### config.mk
export PLATFORM = asap7
export DESIGN_NAME = framebuffer_writer
export DESIGN_NICKNAME = d
export VERILOG_FILES = /design/src/rtl/rendering_pkg.sv /design/src/rtl/fb_addr_gen.sv /design/src/rtl/framebuffer_writer.sv
export SDC_FILE = /design/constraint.sdc
export NUM_CORES = 1
export LEC_CHECK = 0
export BUFFER_PORTS_ARGS = -buffer_cell BUFx2_ASAP7_75t_R
export CORE_UTILIZATION = 30
export CORNER = TC
export DETAILED_ROUTE_END_ITERATION = 8
export GPL_ROUTABILITY_DRIVEN = 0
export PLACE_DENSITY = 0.54
export SLEW_MARGIN = 20
export SYNTH_ARGS = -nofsm -noshare
export SYNTH_HDL_FRONTEND = slang
export SYNTH_HIERARCHICAL = 1
export SYNTH_MINIMUM_KEEP_SIZE = 0
export SYNTH_SLANG_ARGS = --single-unit
### constraint.sdc
# times in ps, capacitances in fF
create_clock -name clk_in -period 410 [get_ports clk_in]
set_input_delay 41 -clock clk_in [delete_from_list [all_inputs] [get_ports clk_in]]
set_output_delay 41 -clock clk_in [all_outputs]
set_load 3 [all_outputs]
### src/rtl/rendering_pkg.sv
// Shared types for the rendering path.
//   DefWidth/DefHeight/DefColorW : default frame geometry and pixel colour width
//   fb_state_t                   : framebuffer writer states
//   pixel_t                      : one rasterizer pixel {hcount, vcount, color}
//   pix_in_frame()               : clip test against a frame size
package rendering_pkg;

  localparam int unsigned DefWidth  = 320;
  localparam int unsigned DefHeight = 180;
  localparam int unsigned DefColorW = 8;

  typedef enum logic [1:0] {
    DRAW,
    DRAIN,
    CLEAR
  } fb_state_t;

  typedef struct packed {
    logic [10:0]          hcount;
    logic [9:0]           vcount;
    logic [DefColorW-1:0] color;
  } pixel_t;

  function automatic logic pix_in_frame(input pixel_t p, input int unsigned w,
                                        input int unsigned h);
    return (32'(p.hcount) < w) && (32'(p.vcount) < h);
  endfunction

endpackage

### src/rtl/fb_addr_gen.sv
// Clip check plus 2-stage linear address pipeline.
//   clk_in, rst_in : clock, synchronous active-low reset
//   take_in        : pixel accepted this cycle
//   pixel_in       : accepted pixel
//   clipped        : pixel lies outside the frame (combinational)
//   s1_valid       : stage 1 holds a pixel
//   wr_valid       : stage 2 holds a write (addr/data valid)
//   wr_addr        : linear address vcount*WIDTH + hcount
//   wr_data        : pixel colour
module fb_addr_gen
  import rendering_pkg::*;
#(
  parameter int unsigned WIDTH  = DefWidth,
  parameter int unsigned HEIGHT = DefHeight,
  parameter int unsigned ADDR_W = $clog2(WIDTH * HEIGHT)
) (
  input  logic                 clk_in,
  input  logic                 rst_in,
  input  logic                 take_in,
  input  pixel_t               pixel_in,
  output logic                 clipped,
  output logic                 s1_valid,
  output logic                 wr_valid,
  output logic [ADDR_W-1:0]    wr_addr,
  output logic [DefColorW-1:0] wr_data
);

  localparam logic [ADDR_W-1:0] WidthA = ADDR_W'(WIDTH);

  logic                 s1_valid_q;
  logic [ADDR_W-1:0]    s1_row_q, s1_col_q;
  logic [DefColorW-1:0] s1_color_q;
  logic                 s2_valid_q;
  logic [ADDR_W-1:0]    s2_addr_q;
  logic [DefColorW-1:0] s2_color_q;

  assign clipped = !pix_in_frame(pixel_in, WIDTH, HEIGHT);

  always_ff @(posedge clk_in) begin
    if (!rst_in) begin
      s1_valid_q <= 1'b0;
      s1_row_q   <= '0;
      s1_col_q   <= '0;
      s1_color_q <= '0;
      s2_valid_q <= 1'b0;
      s2_addr_q  <= '0;
      s2_color_q <= '0;
    end else begin
      s1_valid_q <= take_in && !clipped;
      // Product cannot overflow once vcount has passed the clip check.
      s1_row_q   <= ADDR_W'(pixel_in.vcount) * WidthA;
      s1_col_q   <= ADDR_W'(pixel_in.hcount);
      s1_color_q <= pixel_in.color;
      s2_valid_q <= s1_valid_q;
      s2_addr_q  <= s1_row_q + s1_col_q;
      s2_color_q <= s1_color_q;
    end
  end

  assign s1_valid = s1_valid_q;
  assign wr_valid = s2_valid_q;
  assign wr_addr  = s2_addr_q;
  assign wr_data  = s2_color_q;

endmodule

### src/rtl/framebuffer_writer.sv
// Pixel-stream sink: clips rasterizer pixels, writes them to the framebuffer BRAM and performs
// whole-frame clears on request.
// Optional feature macro: DOUBLE_BUFFER_EN (two banks, bank swap via swap_in).
// Ports:
//   clk_in, rst_in         : clock, synchronous active-low reset
//   hcount_in, vcount_in   : pixel coordinates
//   pixel_valid_in         : pixel offered this cycle
//   color_in               : pixel colour
//   ready_out              : pixels accepted this cycle
//   clear_in               : pulse, fill frame with clear_color_in
//   clear_color_in         : fill colour
//   busy_out               : draining or clearing
//   bram_addr_out/data/we  : BRAM write port (addr MSB = write bank with DOUBLE_BUFFER_EN)
//   dropped_count_out      : saturating count of lost pixels
//   bank_sel_out           : display bank
//   swap_in                : bank swap request
module framebuffer_writer
  import rendering_pkg::*;
#(
  parameter int unsigned WIDTH   = DefWidth,
  parameter int unsigned HEIGHT  = DefHeight,
  parameter int unsigned COLOR_W = DefColorW,
  parameter int unsigned ADDR_W  = $clog2(WIDTH * HEIGHT)
) (
  input  logic               clk_in,
  input  logic               rst_in,
  input  logic [10:0]        hcount_in,
  input  logic [9:0]         vcount_in,
  input  logic               pixel_valid_in,
  input  logic [COLOR_W-1:0] color_in,
  output logic               ready_out,
  input  logic               clear_in,
  input  logic [COLOR_W-1:0] clear_color_in,
  output logic               busy_out,
`ifdef DOUBLE_BUFFER_EN
  output logic [ADDR_W:0]    bram_addr_out,
`else
  output logic [ADDR_W-1:0]  bram_addr_out,
`endif
  output logic [COLOR_W-1:0] bram_data_out,
  output logic               bram_we_out,
  output logic [15:0]        dropped_count_out,
  output logic               bank_sel_out,
  input  logic               swap_in
);

  localparam logic [ADDR_W-1:0] LastAddr = ADDR_W'(WIDTH * HEIGHT - 1);

  fb_state_t            state_q, state_d;
  logic [ADDR_W-1:0]    clr_addr_q, clr_addr_d;
  logic [COLOR_W-1:0]   clr_color_q, clr_color_d;
  logic [15:0]          drop_q;
  logic                 take, clipped, s1_valid, wr_valid;
  logic [ADDR_W-1:0]    wr_addr, lin_addr;
  logic [DefColorW-1:0] wr_data;
  logic                 swap_req, swap_pend_q, do_swap, bank_q;
  pixel_t               pixel;

  assign pixel = '{hcount: hcount_in, vcount: vcount_in, color: color_in};

`ifdef DOUBLE_BUFFER_EN
  assign swap_req = swap_in || swap_pend_q;
  // A swap requested together with a clear is carried into DRAIN so it lands before the sweep.
  assign do_swap  = !s1_valid && (((state_q == DRAW) && swap_req) ||
                                  ((state_q == DRAIN) && swap_pend_q));
`else
  logic unused_swap;
  assign unused_swap = swap_in;
  assign swap_req    = 1'b0;
  assign do_swap     = 1'b0;
`endif

  assign ready_out = (state_q == DRAW) && !swap_req;
  assign busy_out  = (state_q == DRAIN) || (state_q == CLEAR);
  assign take      = pixel_valid_in && ready_out;

  fb_addr_gen #(
    .WIDTH  (WIDTH),
    .HEIGHT (HEIGHT),
    .ADDR_W (ADDR_W)
  ) u_addr_gen (
    .clk_in   (clk_in),
    .rst_in   (rst_in),
    .take_in  (take),
    .pixel_in (pixel),
    .clipped  (clipped),
    .s1_valid (s1_valid),
    .wr_valid (wr_valid),
    .wr_addr  (wr_addr),
    .wr_data  (wr_data)
  );

  always_comb begin
    state_d     = state_q;
    clr_addr_d  = clr_addr_q;
    clr_color_d = clr_color_q;
    unique case (state_q)
      DRAW: begin
        if (clear_in) begin
          clr_color_d = clear_color_in;
          clr_addr_d  = '0;
          // Stage 2 retires this cycle, so only newer pixels require a drain.
          state_d     = (take || s1_valid) ? DRAIN : CLEAR;
        end
      end
      DRAIN: begin
        if (!s1_valid) state_d = CLEAR;
      end
      CLEAR: begin
        clr_addr_d = clr_addr_q + 1'b1;
        if (clr_addr_q == LastAddr) begin
          clr_addr_d = '0;
          state_d    = DRAW;
        end
      end
      default: state_d = DRAW;
    endcase
  end

  always_ff @(posedge clk_in) begin
    if (!rst_in) begin
      state_q     <= DRAW;
      clr_addr_q  <= '0;
      clr_color_q <= '0;
      drop_q      <= '0;
      swap_pend_q <= 1'b0;
      bank_q      <= 1'b0;
    end else begin
      state_q     <= state_d;
      clr_addr_q  <= clr_addr_d;
      clr_color_q <= clr_color_d;
      if (((pixel_valid_in && !ready_out) || (take && clipped)) && (drop_q != 16'hFFFF)) begin
        drop_q <= drop_q + 16'd1;
      end
      swap_pend_q <= swap_req && !do_swap;
      if (do_swap) bank_q <= !bank_q;
    end
  end

  always_comb begin
    bram_we_out   = wr_valid || (state_q == CLEAR);
    lin_addr      = (state_q == CLEAR) ? clr_addr_q : wr_addr;
    bram_data_out = (state_q == CLEAR) ? clr_color_q : COLOR_W'(wr_data);
  end

`ifdef DOUBLE_BUFFER_EN
  assign bram_addr_out = {!bank_q, lin_addr};
`else
  assign bram_addr_out = lin_addr;
`endif

  assign bank_sel_out      = bank_q;
  assign dropped_count_out = drop_q;

endmodule

### asap7_excerpts/config.mk
# Some lines of asap7/config.mk
# A value set with ?= is a default, which the design's own settings replace.
export DONT_USE_CELLS          = *x1p*_ASAP7* *xp*_ASAP7*
export DONT_USE_CELLS          += SDF* ICG*
export MIN_ROUTING_LAYER       ?= M2
export MIN_CLK_ROUTING_LAYER   ?= M4
export MAX_ROUTING_LAYER       ?= M7
### asap7_excerpts/tech.lef
# Some lines of asap7/lef/asap7_tech_1x_201209.lef
LAYER M2
  TYPE ROUTING ;
  DIRECTION HORIZONTAL ;
  WIDTH 0.018 ;
  PITCH 0.045 0.036 ;
END M2
LAYER M3
  TYPE ROUTING ;
  DIRECTION VERTICAL ;
  PITCH 0.036 ;
  WIDTH 0.018 ;
END M3
LAYER M4
  TYPE ROUTING ;
  DIRECTION HORIZONTAL ;
  PITCH 0.048 ;
  WIDTH 0.024 ;
END M4
LAYER M5
  TYPE ROUTING ;
  DIRECTION VERTICAL ;
  PITCH 0.048 ;
  WIDTH 0.024 ;
END M5
LAYER M6
  TYPE ROUTING ;
  DIRECTION HORIZONTAL ;
  PITCH 0.064 ;
  WIDTH 0.032 ;
END M6
LAYER M7
  TYPE ROUTING ;
  DIRECTION VERTICAL ;
  PITCH 0.064 ;
  WIDTH 0.032 ;
  TYPE ROUTING ;
  DIRECTION VERTICAL ;
END M7
# Some lines of asap7/lef/asap7sc7p5t_28_R_1x_220121a.lef
SITE asap7sc7p5t
  CLASS CORE ;
  SIZE 0.054 BY 0.270 ;
END asap7sc7p5t
### asap7_excerpts/setRC.tcl
# Some lines of asap7/setRC.tcl
# kohm/um and fF/um, for estimates until the routed wires are extracted.
set_layer_rc -layer M2 -resistance 4.62311E-02 -capacitance 1.84542E-01
set_layer_rc -layer M3 -resistance 3.63251E-02 -capacitance 1.53955E-01
set_layer_rc -layer M4 -resistance 2.03083E-02 -capacitance 1.89434E-01
set_layer_rc -layer M5 -resistance 1.93005E-02 -capacitance 1.71593E-01
set_layer_rc -layer M6 -resistance 1.18619E-02 -capacitance 1.76146E-01
set_layer_rc -layer M7 -resistance 1.25311E-02 -capacitance 1.47030E-01
set_wire_rc -signal -resistance 3.23151E-02 -capacitance 1.73323E-01
set_wire_rc -clock -resistance 5.13971E-02 -capacitance 1.44549E-01
### asap7_excerpts/cells.lib
/* Parts of the Liberty data used for synthesis and timing (excerpt, values as in the source). It
   holds, for a selection of cell families, the type with the most instances after synthesis of the
   first run. It also covers part of the worst setup path after layout of the first run. Delay
   tables are given for some arcs of that path. Units and nominal conditions, the same in each file,
   are given once. Everything else is left out. */
/* asap7/lib/NLDM/asap7sc7p5t_INVBUF_RVT_TT_nldm_220122.lib.gz */
library (asap7sc7p5t_INVBUF_RVT_TT_nldm_211120) {
  delay_model : table_lookup;
  capacitive_load_unit (1,ff);
  leakage_power_unit : "1pW";
  time_unit : "1ps";
  voltage_unit : "1V";
  nom_temperature : 25;
  nom_voltage : 0.7;
  operating_conditions (PVT_0P7V_25C) {
    process : 1;
    temperature : 25;
    voltage : 0.7;
  }
  lu_table_template (delay_template_7x7_x1) {
    variable_1 : input_net_transition;
    variable_2 : total_output_net_capacitance;
  }
  cell (BUFx3_ASAP7_75t_R) {
    area : 0.08748;
    pin (Y) {
      direction : output;
      function : "A";
      timing () {
        related_pin : "A";
        timing_sense : positive_unate;
        timing_type : combinational;
        cell_rise (delay_template_7x7_x1) {
          index_1 ("5, 10, 20, 40, 80, 160, 320");
          index_2 ("1.44, 2.88, 5.76, 11.52, 23.04, 46.08, 92.16");
          values ( \
            "15.3359, 17.743, 21.9643, 29.8402, 45.2127, 75.7325, 136.685", \
            "17.108, 19.5031, 23.7218, 31.6066, 46.9681, 77.5072, 138.462", \
            "20.3993, 22.7706, 26.961, 34.7612, 50.1283, 80.6707, 141.619", \
            "25.6271, 28.069, 32.3295, 40.228, 55.5787, 85.9752, 146.954", \
            "32.6833, 35.2581, 39.5581, 47.4627, 62.842, 93.3083, 154.336", \
            "41.9449, 44.8229, 49.3642, 57.2867, 72.6131, 103.187, 164.469", \
            "53.6869, 56.99, 62.0785, 70.2437, 85.4655, 115.86, 176.886" \
          );
        }
      }
    }
    pin (A) {
      direction : input;
      capacitance : 0.62959;
    }
  }
  cell (INVx1_ASAP7_75t_R) {
    area : 0.04374;
    leakage_power () {
      value : 51.1588;
    }
    pin (Y) {
      direction : output;
      function : "!A";
    }
    pin (A) {
      direction : input;
      capacitance : 0.619928;
    }
  }
}
/* asap7/lib/NLDM/asap7sc7p5t_SEQ_RVT_TT_nldm_220123.lib */
library (asap7sc7p5t_SEQ_RVT_TT_nldm_220123) {
  cell (DFFHQNx1_ASAP7_75t_R) {
    area : 0.2916;
    leakage_power () {
      value : 229.737;
    }
    pin (QN) {
      direction : output;
      function : "IQN";
    }
    pin (CLK) {
      direction : input;
      capacitance : 0.474736;
    }
    pin (D) {
      direction : input;
      capacitance : 0.558822;
    }
    ff (IQN,IQNN) {
      clocked_on : "CLK";
      next_state : "!D";
    }
  }
}
/* asap7/lib/NLDM/asap7sc7p5t_SIMPLE_RVT_TT_nldm_211120.lib.gz */
library (asap7sc7p5t_SIMPLE_RVT_TT_nldm_211120) {
  lu_table_template (delay_template_7x7_x1) {
    variable_1 : input_net_transition;
    variable_2 : total_output_net_capacitance;
  }
  cell (AND2x2_ASAP7_75t_R) {
    area : 0.08748;
    leakage_power () {
      value : 149.786;
    }
    pin (Y) {
      direction : output;
      function : "(A * B)";
    }
    pin (A) {
      direction : input;
      capacitance : 0.483326;
    }
    pin (B) {
      direction : input;
      capacitance : 0.526322;
    }
  }
  cell (NAND2x1_ASAP7_75t_R) {
    area : 0.08748;
    pin (Y) {
      direction : output;
      function : "(!A) + (!B)";
      timing () {
        related_pin : "B";
        timing_sense : negative_unate;
        timing_type : combinational;
        cell_rise (delay_template_7x7_x1) {
          index_1 ("5, 10, 20, 40, 80, 160, 320");
          index_2 ("0.72, 1.44, 2.88, 5.76, 11.52, 23.04, 46.08");
          values ( \
            "8.419, 11.4826, 17.3441, 28.825, 51.5979, 97.0323, 187.847", \
            "10.162, 13.1686, 19.0423, 30.5922, 53.3917, 98.8044, 189.635", \
            "13.3084, 16.7799, 22.6515, 34.1504, 57.0868, 102.469, 193.251", \
            "17.7759, 22.5123, 29.8862, 41.8162, 64.6018, 110.272, 200.694", \
            "24.1527, 30.6965, 40.686, 55.8825, 79.3889, 124.63, 215.237", \
            "33.4962, 42.2914, 56.0224, 77.1194, 108.249, 155.287, 246.146", \
            "47.5216, 58.9688, 78.0247, 106.629, 149.89, 212.137, 307.112" \
          );
        }
      }
    }
    pin (A) {
      direction : input;
      capacitance : 0.990183;
    }
    pin (B) {
      direction : input;
      capacitance : 0.990331;
    }
  }
}
======== Word-level counts from Yosys, hierarchy flattened ========
Index checks and enable logic that the tools add are counted.
word-level totals
  register bits after elaboration ......... 108
  input port bits ......................... 42
  output and inout port bits .............. 44
  word-level logic and storage cells ...... 53
cells by class
  add/sub/neg operators ................... 3
  multipliers ............................. 1
  magnitude comparators ................... 2
  equal/unequal tests ..................... 7
  mux-type cells .......................... 10
  reductions and logical operators ........ 17
operators by type and width
  operator                                                                        count
  16-bit 2-to-1 mux                                                               3
  16-bit by 1-bit adder with 16-bit output (second input constant)                2
  16-bit one-hot mux with 2 select lines                                          1
  16-bit adder                                                                    1
  16-bit equality test (second input constant)                                    1
  16-bit inequality test (second input constant)                                  1
  11-bit by 9-bit less-than comparator with 1-bit output (second input constant)  1
  10-bit by 8-bit less-than comparator with 1-bit output (second input constant)  1
  10-bit by 3-bit multiplier with 10-bit output (second input constant)           1
  2-bit 2-to-1 mux                                                                4
  8-bit 2-to-1 mux                                                                1
  1-bit logical AND                                                               6
  2-bit inequality test (second input constant)                                   3
  2-bit one-hot mux with 3 select lines                                           1
  1-bit logical OR                                                                4
  2-bit AND reduction                                                             2
  3-bit AND reduction                                                             1
  2-bit by 1-bit equality test with 1-bit output (second input constant)          1
  2-bit equality test (second input constant)                                     1
  1-bit logical NOT                                                               2
  2-bit logical NOT                                                               1
  2-bit nonzero test                                                              1

======== Longest topological paths before layout ========
Gate-level depths: netlist of the first run.
  depth after elaboration ................. 6
  mapped depth ............................ 10
  depth with buffers taken out ............ 8

======== Hierarchy ========
Netlist of the first run, hierarchy kept.
modules (own cells, without submodules)
  module              times used  cells each  area each (µm²)  seq. area each (µm²)
  framebuffer_writer  1           306         35.881           12.247
  fb_addr_gen         1           237         33.563           16.038

======== Least setup slack after synthesis of the first run ========
OpenSTA, ideal clock, no wires.
  path kind ............................... input to register
  from .................................... input vcount_in[4]
  to ...................................... register u_addr_gen.s1_row_q[13]
  setup time .............................. 17.2 ps
  arrival ................................. 308.9 ps
  data required time ...................... 392.8 ps
  path slack .............................. 83.9 ps
  cell stages on the path ................. 7
  buffers on the path ..................... 1
  cell sequence ........................... BUFx2 -> INVx1 -> FAx1 -> OA211x2 -> OR3x1 -> XOR2x2 -> AND2x2
on the way
  longest elaborated chain between the ends .. 1
ends and longest elaborated chain
  what                                           line                      RTL
  start: declaration                             framebuffer_writer.sv:28  input logic [9:0] vcount_in,
  10-bit by 3-bit multiplier with 10-bit output  fb_addr_gen.sv:51         s1_row_q <= ADDR_W'(pixel_in.vcount) * WidthA;
  end signal: assignment                         fb_addr_gen.sv:51
  end: declaration                               fb_addr_gen.sv:31         logic [ADDR_W-1:0] s1_row_q, s1_col_q;
Every way passes these cells.
A chain may end at the register's enable or synchronous reset.

======== Final worst setup path of the first run ========
  from .................................... register state_q[1]
  to ...................................... output bram_addr_out[1]
on the way
  longest elaborated chain between the ends .. 2
ends and longest elaborated chain
  what                      line                       RTL
  start: declaration        framebuffer_writer.sv:49   fb_state_t state_q, state_d;
  start signal: assignment  framebuffer_writer.sv:129  state_q <= state_d;
  2-bit equality test       framebuffer_writer.sv:142  lin_addr = (state_q == CLEAR) ? clr_addr_q : wr_addr;
  16-bit 2-to-1 mux         framebuffer_writer.sv:142
  end: declaration          framebuffer_writer.sv:38   output logic [ADDR_W-1:0] bram_addr_out,
Every way passes these cells.

======== Use of the excerpt's cells after synthesis of the first run ========
cells by type
  library cell      count  area of all instances (µm²)
  DFFHQNx1          97     28.285
  INVx1             69     3.018
  AND2x2            47     4.112
  NAND2x1           24     2.100
  BUFx3             4      0.350
  other types (35)  302    31.580
  all cells         543    69.445

======== Worst setup path after layout of the first run, arc by arc ========
Loads are pin plus wire capacitance. Wire resistance can move a delay away from a plain table lookup.
start of the path
  path kind ............................... register to output
  clock arrival at the launching flip-flop .. 66.2 ps
arcs
  library cell  pins       edge in and out  input wire delay (ps)  input transition (ps)  fanout  output load (fF)  arc delay (ps)  arrival at the output (ps)
  DFFHQNx1      CLK to QN  rise to rise     0.0                    30.3                   9       7.89              88.9            155.0
  INVx2         A to Y     rise to fall     0.6                    81.6                   2       1.67              17.6            173.2
  NAND2x1       B to Y     fall to rise     0.1                    21.1                   1       0.65              13.2            186.5
  BUFx3         A to Y     rise to rise     0.0                    23.3                   41      34.26             53.7            240.1
  NOR2x1        B to Y     rise to fall     23.7                   135.6                  1       1.05              28.1            292.0
  AO21x1        B to Y     fall to fall     0.2                    31.4                   1       0.74              27.2            319.3
  BUFx2         A to Y     fall to fall     0.1                    12.6                   1       3.12              24.5            343.9
end of the path
  arrival ................................. 344.1 ps
  data required time ...................... 369.0 ps
  path slack .............................. 24.9 ps

==> results of run 1 <==
## synthesized netlist by cell type, types with 6 or more instances
cell type	n	share of area
OR5x1	6	0.010
AND2x2	47	0.059
AND4x1	10	0.015
OA21x2	19	0.028
OR3x1	18	0.023
INVx1	69	0.043
XNOR2x2	12	0.028
OR2x2	9	0.011
AO21x1	43	0.054
OA211x2	25	0.042
DFFHQNx1	97	0.41
BUFx2	22	0.023
AND3x1	31	0.039
XOR2x2	13	0.030
NAND2x1	24	0.030
OAI21x1	11	0.018
NOR2x1	44	0.055
## power breakdown
group / internal (mW) / switching, mW / leakage, nW
clock network: 0.0745 / 0.105 / 2.54
registers: 0.295 / 0.0109 / 21.7
logic: 0.0606 / 0.0550 / 47.9
total: 0.430 / 0.171 / 72.1
## metal layers
metal | wire length, µm | vias up
M4 | 70 | 73
M6 | 0 | 0
M5 | 56 | 0
M1 | - | 2001
M3 | 682 | 198
M7 | 0 | -
M2 | 522 | 2479
## logic make-up (layout without fill, tap and decap cells)
| logic type | Yosys count | in the layout |
|---|---|---|
| other cells | 1 | 1 |
| fa+ha+maj | 8 | 8 |
| simple gates | 204 | 204 |
| compound gates | 108 | 108 |
| xor+xnor | 28 | 28 |
| buf+inv | 97 | 214 |
| flops | 97 | 97 |
## tightest hold or removal path: cells and delay by family
| family | cells | cell delay, ps |
|---|---|---|
| buffers and inverters | 2 | 32 |
| and+or+nand+nor | 1 | 18 |
## placed cells by master, fill, tap and decap left out, types with 4 or more instances in the layout
| cell type | count |
|---|---|
| OR2x2 | 9 |
| OR4x1 | 4 |
| AO21x1 | 43 |
| XOR2x2 | 13 |
| INVx1 | 69 |
| BUFx4 | 9 |
| AND3x1 | 31 |
| NAND2x1 | 24 |
| DFFHQNx1 | 97 |
| OA21x2 | 19 |
| AND4x1 | 10 |
| OA211x2 | 25 |
| XNOR2x2 | 12 |
| FAx1 | 4 |
| BUFx3 | 7 |
| NOR2x1 | 44 |
| OAI21x1 | 11 |
| OR3x1 | 18 |
| BUFx2 | 121 |
| OR5x1 | 6 |
| AND2x2 | 47 |
## final cells by class
class	instances	area share
clock buffer	11	0.0174
clock inverter	5	0.00904
inverter	71	0.0383
multi-input combinational	348	0.438
sequential	97	0.344
tap	112	0.0397
tie	1	0.000532
timing repair buffer	127	0.114
## registers in the layout, summed over array words and instances (netlist names), 2 cells and up
name                   cells
state_q                    2
u_addr_gen/s1_row_q       10
u_addr_gen/wr_addr        16
dropped_count_out         16
u_addr_gen/s1_col_q       11
u_addr_gen/s1_color_q      8
clr_addr_q                16
u_addr_gen/wr_data         8
clr_color_q                8
## repair_timing
action	CTS	global route
hold buffers	27	10
hold endpoints to repair	27	10
gates resized for setup	0	0
## final timing paths
path,start,slack (ps),to,depth (start not counted)
max reg2reg,u_addr_gen/s1_row_q[8],105,u_addr_gen/wr_addr[15],6
min,hcount_in[5],4,u_addr_gen/s1_col_q[5],3
max,state_q[1],25,bram_addr_out[1],6
min reg2reg,u_addr_gen/s1_color_q[5],46,u_addr_gen/wr_data[5],1
## through the flow
stage	util	power, mW	hold WS [ps]	cells	setup WS, ps
after floorplan	-	0.404	47.0	543	83.9
after global placement	0.337	0.428	49.1	719	46.5
after detailed placement	0.337	0.428	49.1	719	43.9
after CTS	0.355	0.603	0.434	762	30.2
after global routing	0.359	0.619	-0.118	772	7.80
final	0.359	0.601	3.88	772	24.9
==> metrics.md, run 1 <==
| Metric | Value |
|---|---|
| Status | `completed` |
| Fin area | `82.3 µm²` |
| Setup CP Type | `reg -> out` |
| Vias in the first global route | `4592` |
| CP arrival | `344 ps` |
| Crit path launch type | `flip-flop` |
| Fin crit period | `385 ps` |
| Chip height | `17.2 µm` |
| Largest net degree at the start of global routing | `42` |
| Register Area | `28.3 µm²` |
| Leakage | `72.1 nW` |
| Compound-gate portion of the synthesized area | `0.164` |
| Clock-pin slew on the worst setup and hold paths | `33 ps` |
| Starting Density | `0.303` |
| Core area | `229 µm²` |
| Clock Path Buffers | `2` |
| Final hold vios | `0` |
| Skew-Pair Late Insertion Delay | `68 ps` |
| Fin crit share | `0.939` |
| # diodes | `0` |
| Port Buffers | `83` |
| Unrepaired setup endpoints after global routing | `false` |
| Distinct cell type count after synthesis | `40` |
| Total CTS buffers | `9` |
| Share of cells above drive strength 1 | `0.432` |
| DP Wirelength | `993 µm` |
| Post-Route Skew | `5.56 ps` |
| WL final | `1330 µm` |
| Sequential fraction of the synthesis area | `0.407` |
| Clk root buf | `BUFx4` |
| Placed inst area | `77.4 µm²` |
| Wire per inst | `1.72 µm` |
| XOR/XNOR Fraction of Synth Area | `0.0653` |
| CTS tree | `done` |
| CTS sink cnt | `97` |
| Multi-input gate area | `36.0 µm²` |
| Largest family of logic cells by synthesized area | `simple AND/OR/NAND/NOR gates` |
| Area growth, synth to finish | `18.5%` |
| Max capacitance violation total | `0` |
| Buffers plus inverters on the worst setup path | `3` |
| Avg Cell Area, Syn | `0.128 µm²` |
| Max Slew Vio Count | `0` |
| Simple-Gate Fraction of Synth Area | `0.269` |
| Max H-tree Level | `3` |
| Post-synthesis async set-or-reset flop share | `0` |
| First-pass GRT wire length | `2140 µm` |
| WP data required | `369 ps` |
| Vias per inst | `6.15` |
| Remaining antenna violation count | `0` |
| I/O pins | `86` |
| Yosys warnings | `33` |
| M2 capacity usage during global routing | `0.117` |
| Adder-Cell Fraction of Synth Area | `0.0195` |
| DRC | `0` |
| Grt M3 use | `0.114` |
| Die Area | `296 µm²` |
| Die width | `17.2 µm` |
| Nets@finish | `701` |
| # rows | `56` |
| Crit Path Max Fanout | `41` |
| Post-synth net total | `589` |
| Tot GR Track Use | `0.0554` |
| TritonRoute pass-1 iters | `3` |
| Critical Path Slowest Stage Cell | `DFFHQNx1` |
| 1st-iter DRT viols | `141` |
| Prevailing post-synth register cell | `DFFHQNx1` |
| Setup_tns | `0 ps` |
| Synth Register Bits | `97` |
| Busiest layer in global routing | `M2` |
| Post-Synthesis Cells | `543` |
| Slew margin rel. | `0.576` |
| Power per cell area | `7300 mW/mm²` |
| Max incr delay on CP | `89 ps` |
| Hold Crit Class | `in -> reg` |
| M4 usage | `0.0152` |
| Crit-path leading delay family | `buffers and inverters` |
| FMAX | `2.60 GHz` |
| Critical Path, Cell by Cell | `INVx2 -> NAND2x1 -> BUFx3 -> NOR2x1 -> AO21x1 -> BUFx2` |
| Setup bufs post-CTS | `0` |
| DR vias | `4751` |
| Grt total ovfl | `0` |
| Fillers | `1098` |
| Final Setup Violations | `0` |
| Peak VDD IR | `1890 µV` |
| Post-synthesis cell area | `69.4 µm²` |
| Slew at the pin closest to its max-slew limit | `136 ps` |
| CP Capture Type | `output port` |
No activity file was read; power rests on OpenSTA's default activity.
==> run 2: changes to the inputs <==
--- a/config.mk
+++ b/config.mk
@@ -6,11 +6,14 @@
 export NUM_CORES = 1
 export LEC_CHECK = 0
 export BUFFER_PORTS_ARGS = -buffer_cell BUFx2_ASAP7_75t_R
+export CELL_PAD_IN_SITES_DETAIL_PLACEMENT = 1
+export CELL_PAD_IN_SITES_GLOBAL_PLACEMENT = 2
 export CORE_UTILIZATION = 30
 export CORNER = TC
 export DETAILED_ROUTE_END_ITERATION = 8
 export GPL_ROUTABILITY_DRIVEN = 0
-export PLACE_DENSITY = 0.54
+export HOLD_SLACK_MARGIN = 2.0
+export PLACE_DENSITY = 0.74
 export SLEW_MARGIN = 20
 export SYNTH_ARGS = -nofsm -noshare
 export SYNTH_HDL_FRONTEND = slang
==> metrics.md, run 2 (synthesized netlist as in run 1, its figures left out) <==
| Metric | Value |
|---|---|
| Status | `completed` |
| Most frequent cells in the layout | `BUFx2, DFFHQNx1, INVx1` |
| CP arrival | `342 ps` |
| Sequential power share | `0.530` |
| Crit path launch type | `flip-flop` |
| Clk root buf | `BUFx4` |
| Clock network fraction of total power | `0.269` |
| Vias per inst | `6.06` |
| Vias in the first global route | `4946` |
| Power per cell area | `7010 mW/mm²` |
| Post-cts sizing count | `0` |
| Chip height | `17.2 µm` |
| Total CTS buffers | `9` |
| Fin area | `82.3 µm²` |
| Hold Crit Class | `in -> reg` |
| FMAX | `2.61 GHz` |
| Final hold vios | `0` |
| Die width | `17.2 µm` |
| Final setup margin | `27.3 ps` |
| # rows | `56` |
| Fillers | `1350` |
| Share of cells above drive strength 1 | `0.434` |
| DP Wirelength | `1000 µm` |
| First-pass GRT wire length | `2260 µm` |
| Crit Path Max Fanout | `41` |
| # diodes | `0` |
| DR vias | `4694` |
| Core area | `229 µm²` |
| 1st-iter DRT viols | `82` |
| Largest net degree at the start of global routing | `83` |
| WL final | `1370 µm` |
| DRC | `0` |
| Clock Path Buffers | `2` |
| Nets@finish | `704` |
| Remaining antenna violation count | `0` |
| Unrepaired setup endpoints after global routing | `false` |
| Post-route insts no fill | `775` |
| Peak VDD IR | `1520 µV` |
| Pre-CTS WS | `42.5 ps` |
| Sw frac | `0.294` |
| Reg-to-reg slack, setup | `101 ps` |
| WP data required | `369 ps` |
| Setup bufs post-CTS | `0` |
| Max capacitance violation total | `0` |
| R2r endpoint | `u_addr_gen/wr_addr[15]` |
| Hold Startpoint | `hcount_in[0]` |
| Die Area | `296 µm²` |
| Leakage | `71.7 nW` |
| Skew-Pair Late Insertion Delay | `67 ps` |
| WHS Path Cells | `3` |
| Port Buffers | `83` |
| Final Setup Violations | `0` |
| Worst Reg-to-Reg Cells | `6` |
| Slew margin rel. | `0.389` |
| Tot Pwr | `0.577 mW` |
| R2R Path Start | `u_addr_gen/s1_row_q[8]` |
| Internal | `0.408 mW` |
| Util after Layout | `0.359` |
| Max Slew Vio Count | `0` |
| Placed inst area | `77.3 µm²` |
| Max H-tree Level | `3` |
| CTS Hold Buffers Added | `32` |
| Wire per inst | `1.77 µm` |
| Setup_tns | `0 ps` |
| CTS tree | `done` |
| Grt total ovfl | `0` |
| Commonest non-fill, non-tap cell in the layout | `BUFx2` |
| I/O pins | `86` |
| P_sw | `0.169 mW` |
| Tot GR Track Use | `0.0574` |
| Starting Density | `0.303` |
| Combinational power share | `0.201` |
| Clock-pin slew on the worst setup and hold paths | `31 ps` |
| TritonRoute pass-1 iters | `4` |
| Hold Slack | `7.08 ps` |
| Setup CP Type | `reg -> out` |
| CP Capture Type | `output port` |
| CTS sink cnt | `97` |
| Critical Path Source | `state_q[1]` |
| Fin crit period | `383 ps` |
| Post-Route Skew | `5.39 ps` |
| Area growth, synth to finish | `18.6%` |
| DP Cell Count | `718` |
| Slew at the pin closest to its max-slew limit | `195 ps` |
| Crit path to | `bram_data_out[1]` |
| Fin crit share | `0.933` |
run 2: how the worst min path moves through the flow:
stage                               end  slack, ps
3_3_place_gp      u_addr_gen/wr_addr[4]         49
4_1_cts        u_addr_gen/s1_color_q[3]          2
2_1_floorplan    u_addr_gen/s1_col_q[0]         47
3_5_place_dp      u_addr_gen/wr_data[4]         49
5_1_grt        u_addr_gen/s1_color_q[7]          2
6_report         u_addr_gen/s1_col_q[0]          7
run 2: routing by layer:
layer  vias up  track usage  wire length (µm)
M7           -            0                 0
M5           0       0.0237                62
M4          63       0.0163                61
M6           0            0                 0
M1        2007            -                 -
M2        2482        0.116               543
M3         142        0.122               704
run 2: cell type report:
| type | instances | area (µm²) | share of cell area |
|---|---|---|---|
| clock inverter | 6 | 1.04 | 0.0126 |
| timing repair buffer | 130 | 9.56 | 0.116 |
| tap | 112 | 3.27 | 0.0397 |
| clock buffer | 10 | 0.991 | 0.0120 |
| multi-input combinational | 348 | 36.0 | 0.437 |
| inverter | 71 | 3.15 | 0.0382 |
| sequential | 97 | 28.3 | 0.343 |
| tie | 1 | 0.0437 | 0.000531 |
run 2: power groups by stage:
| stage | registers, mW | clock network, mW | logic (mW) |
|---|---|---|---|
| global placement | 0.317 | 0 | 0.110 |
| floorplan | 0.316 | 0 | 0.0888 |
| finish | 0.306 | 0.155 | 0.116 |
| detailed placement | 0.318 | 0 | 0.111 |
| global route | 0.307 | 0.168 | 0.122 |
| CTS | 0.306 | 0.159 | 0.116 |
run 2: critical path: stages, from the launching register on:
cell and delay (ps):
DFFHQNx1 87, INVx2 18, NAND2x1 15, BUFx3 57
NOR2x1 27, AO21x1 26, BUFx2 24
==> run 3: changes to the inputs <==
--- a/config.mk
+++ b/config.mk
@@ -13,6 +13,7 @@
 export DETAILED_ROUTE_END_ITERATION = 8
 export GPL_ROUTABILITY_DRIVEN = 0
 export HOLD_SLACK_MARGIN = 2.0
+export MAX_ROUTING_LAYER = M5
 export PLACE_DENSITY = 0.74
 export SLEW_MARGIN = 20
 export SYNTH_ARGS = -nofsm -noshare
==> constraint.sdc (replaced) <==
# times in ps, capacitances in fF
create_clock -name clk_in -period 438 [get_ports clk_in]
set_input_delay 43.8 -clock clk_in [delete_from_list [all_inputs] [get_ports clk_in]]
set_output_delay 43.8 -clock clk_in [all_outputs]
set_load 3 [all_outputs]
==> metrics.md, run 3 (synthesized netlist as in run 1, its figures left out) <==
| Metric | Value |
|---|---|
| Routed M4 length | `58 µm` |
| CP Capture Type | `output port` |
| Final Setup Violations | `0` |
| Setup_tns | `0 ps` |
| Hold Crit Class | `in -> reg` |
| DRC | `0` |
| Post-Route Skew | `4.30 ps` |
| Max capacitance violation total | `0` |
| Post-route insts no fill | `762` |
| Status | `completed` |
| Tot GR Track Use | `0.0742` |
| Slew margin rel. | `0.218` |
| WL M2 | `538 µm` |
| Setup CP Type | `reg -> out` |
| Peak VDD IR | `1370 µV` |
| Fillers | `1360` |
| First-pass GRT wire length | `2230 µm` |
| CTS sink cnt | `97` |
| Placed inst area | `77.3 µm²` |
| Fin crit share | `0.913` |
| # diodes | `0` |
| Fin area | `81.3 µm²` |
| Clk root buf | `BUFx4` |
| CP arrival | `356 ps` |
| Most frequent cells in the layout | `BUFx2, DFFHQNx1, INVx1` |
| Die width | `17.2 µm` |
| DP Wirelength | `1010 µm` |
| Leakage | `71.3 nW` |
| TritonRoute pass-1 iters | `3` |
| Vias in the first global route | `4835` |
| Fin crit period | `400 ps` |
| Starting Density | `0.303` |
| WP data required | `394 ps` |
| DR vias | `4639` |
| I/O pins | `86` |
| Max Slew Vio Count | `0` |
| Commonest non-fill, non-tap cell in the layout | `BUFx2` |
| Port Buffers | `83` |
| DR top layer | `M5` |
| Crit path launch type | `flip-flop` |
| DP Cell Count | `718` |
| Die Area | `296 µm²` |
| Share of cells above drive strength 1 | `0.423` |
| WL final | `1360 µm` |
| Slew at the pin closest to its max-slew limit | `250 ps` |
| Final hold vios | `0` |
| Unrepaired setup endpoints after global routing | `false` |
| Area growth, synth to finish | `17.0%` |
| FMAX | `2.50 GHz` |
| Power per cell area | `6800 mW/mm²` |
| Remaining antenna violation count | `0` |
| CTS tree | `done` |
| Setup bufs post-CTS | `0` |
| 1st-iter DRT viols | `52` |
| Total CTS buffers | `9` |
| Largest net degree at the start of global routing | `83` |
| Grt total ovfl | `0` |
| Nets@finish | `692` |
| Util after Layout | `0.354` |
| Skew-Pair Late Insertion Delay | `67 ps` |
| Crit Path Max Fanout | `41` |
| Clock-pin slew on the worst setup and hold paths | `30 ps` |
| Wire per inst | `1.79 µm` |
| Clock Path Buffers | `2` |
| Core area | `229 µm²` |
| Vias per inst | `6.09` |
| Chip height | `17.2 µm` |
| # rows | `56` |
| Detail Route M3 WL | `712 µm` |
| Max H-tree Level | `3` |
run 3: repair_timing:
| item | 4_1_cts | 5_1_grt |
|---|---|---|
| hold endpoints to repair | 20 | 9 |
| resized for setup | 0 | 0 |
| setup endpoints to repair | 0 | 0 |
| hold buffers | 20 | 9 |
run 3: layer usage:
| metal | vias to the layer above | track usage |
|---|---|---|
| M7 | - | - |
| M6 | 0 | - |
| M5 | 0 | 0.0206 |
| M4 | 63 | 0.0165 |
| M3 | 142 | 0.123 |
| M2 | 2451 | 0.116 |
| M1 | 1983 | - |
run 3: final timing paths:
| path | to | cells past startpoint | slack [ps] | start |
|---|---|---|---|---|
| hold / removal | u_addr_gen/s1_color_q[1] | 3 | 8 | color_in[1] |
| hold reg to reg | u_addr_gen/wr_data[4] | 1 | 45 | u_addr_gen/s1_color_q[4] |
| setup reg to reg | dropped_count_out[10] | 5 | 122 | state_q[0] |
| setup / recovery | bram_data_out[5] | 5 | 38 | state_q[0] |
run 3: final cells by class:
cell class              count  area (µm²)  share of cell area
multi-input cells         348        36.0               0.443
well taps                 112        3.27              0.0402
flip-flops and latches     97        28.3               0.348
clock buffers              10        1.36              0.0167
inverters                  71        3.15              0.0388
tie cells                   1      0.0437            0.000538
repair buffers            118        8.69               0.107
clock inverters             5       0.452             0.00556
run 3: report_power, final:
| part | internal, mW | switching (mW) | leakage, nW |
|---|---|---|---|
| logic | 0.0560 | 0.0506 | 47.2 |
| clock network | 0.0660 | 0.0933 | 2.33 |
| registers | 0.276 | 0.0106 | 21.7 |
run 3: critical path, stage by stage, from the launching register on:
cell and delay, ps:
DFFHQNx1 100, NAND2x1 31, BUFx3 56, NOR2x1 25, AO21x1 27, BUFx2 25
run 3: metrics by stage:
stage	power [mW]	hold WS (ps)	worst slack, ps
after global routing	0.571	2.07	21.9
after detailed placement	0.401	49.4	66.8
after CTS	0.556	2.37	39.1
after global placement	0.400	49.1	69.2
final	0.553	7.84	38.1
after floorplan	0.378	48.9	109
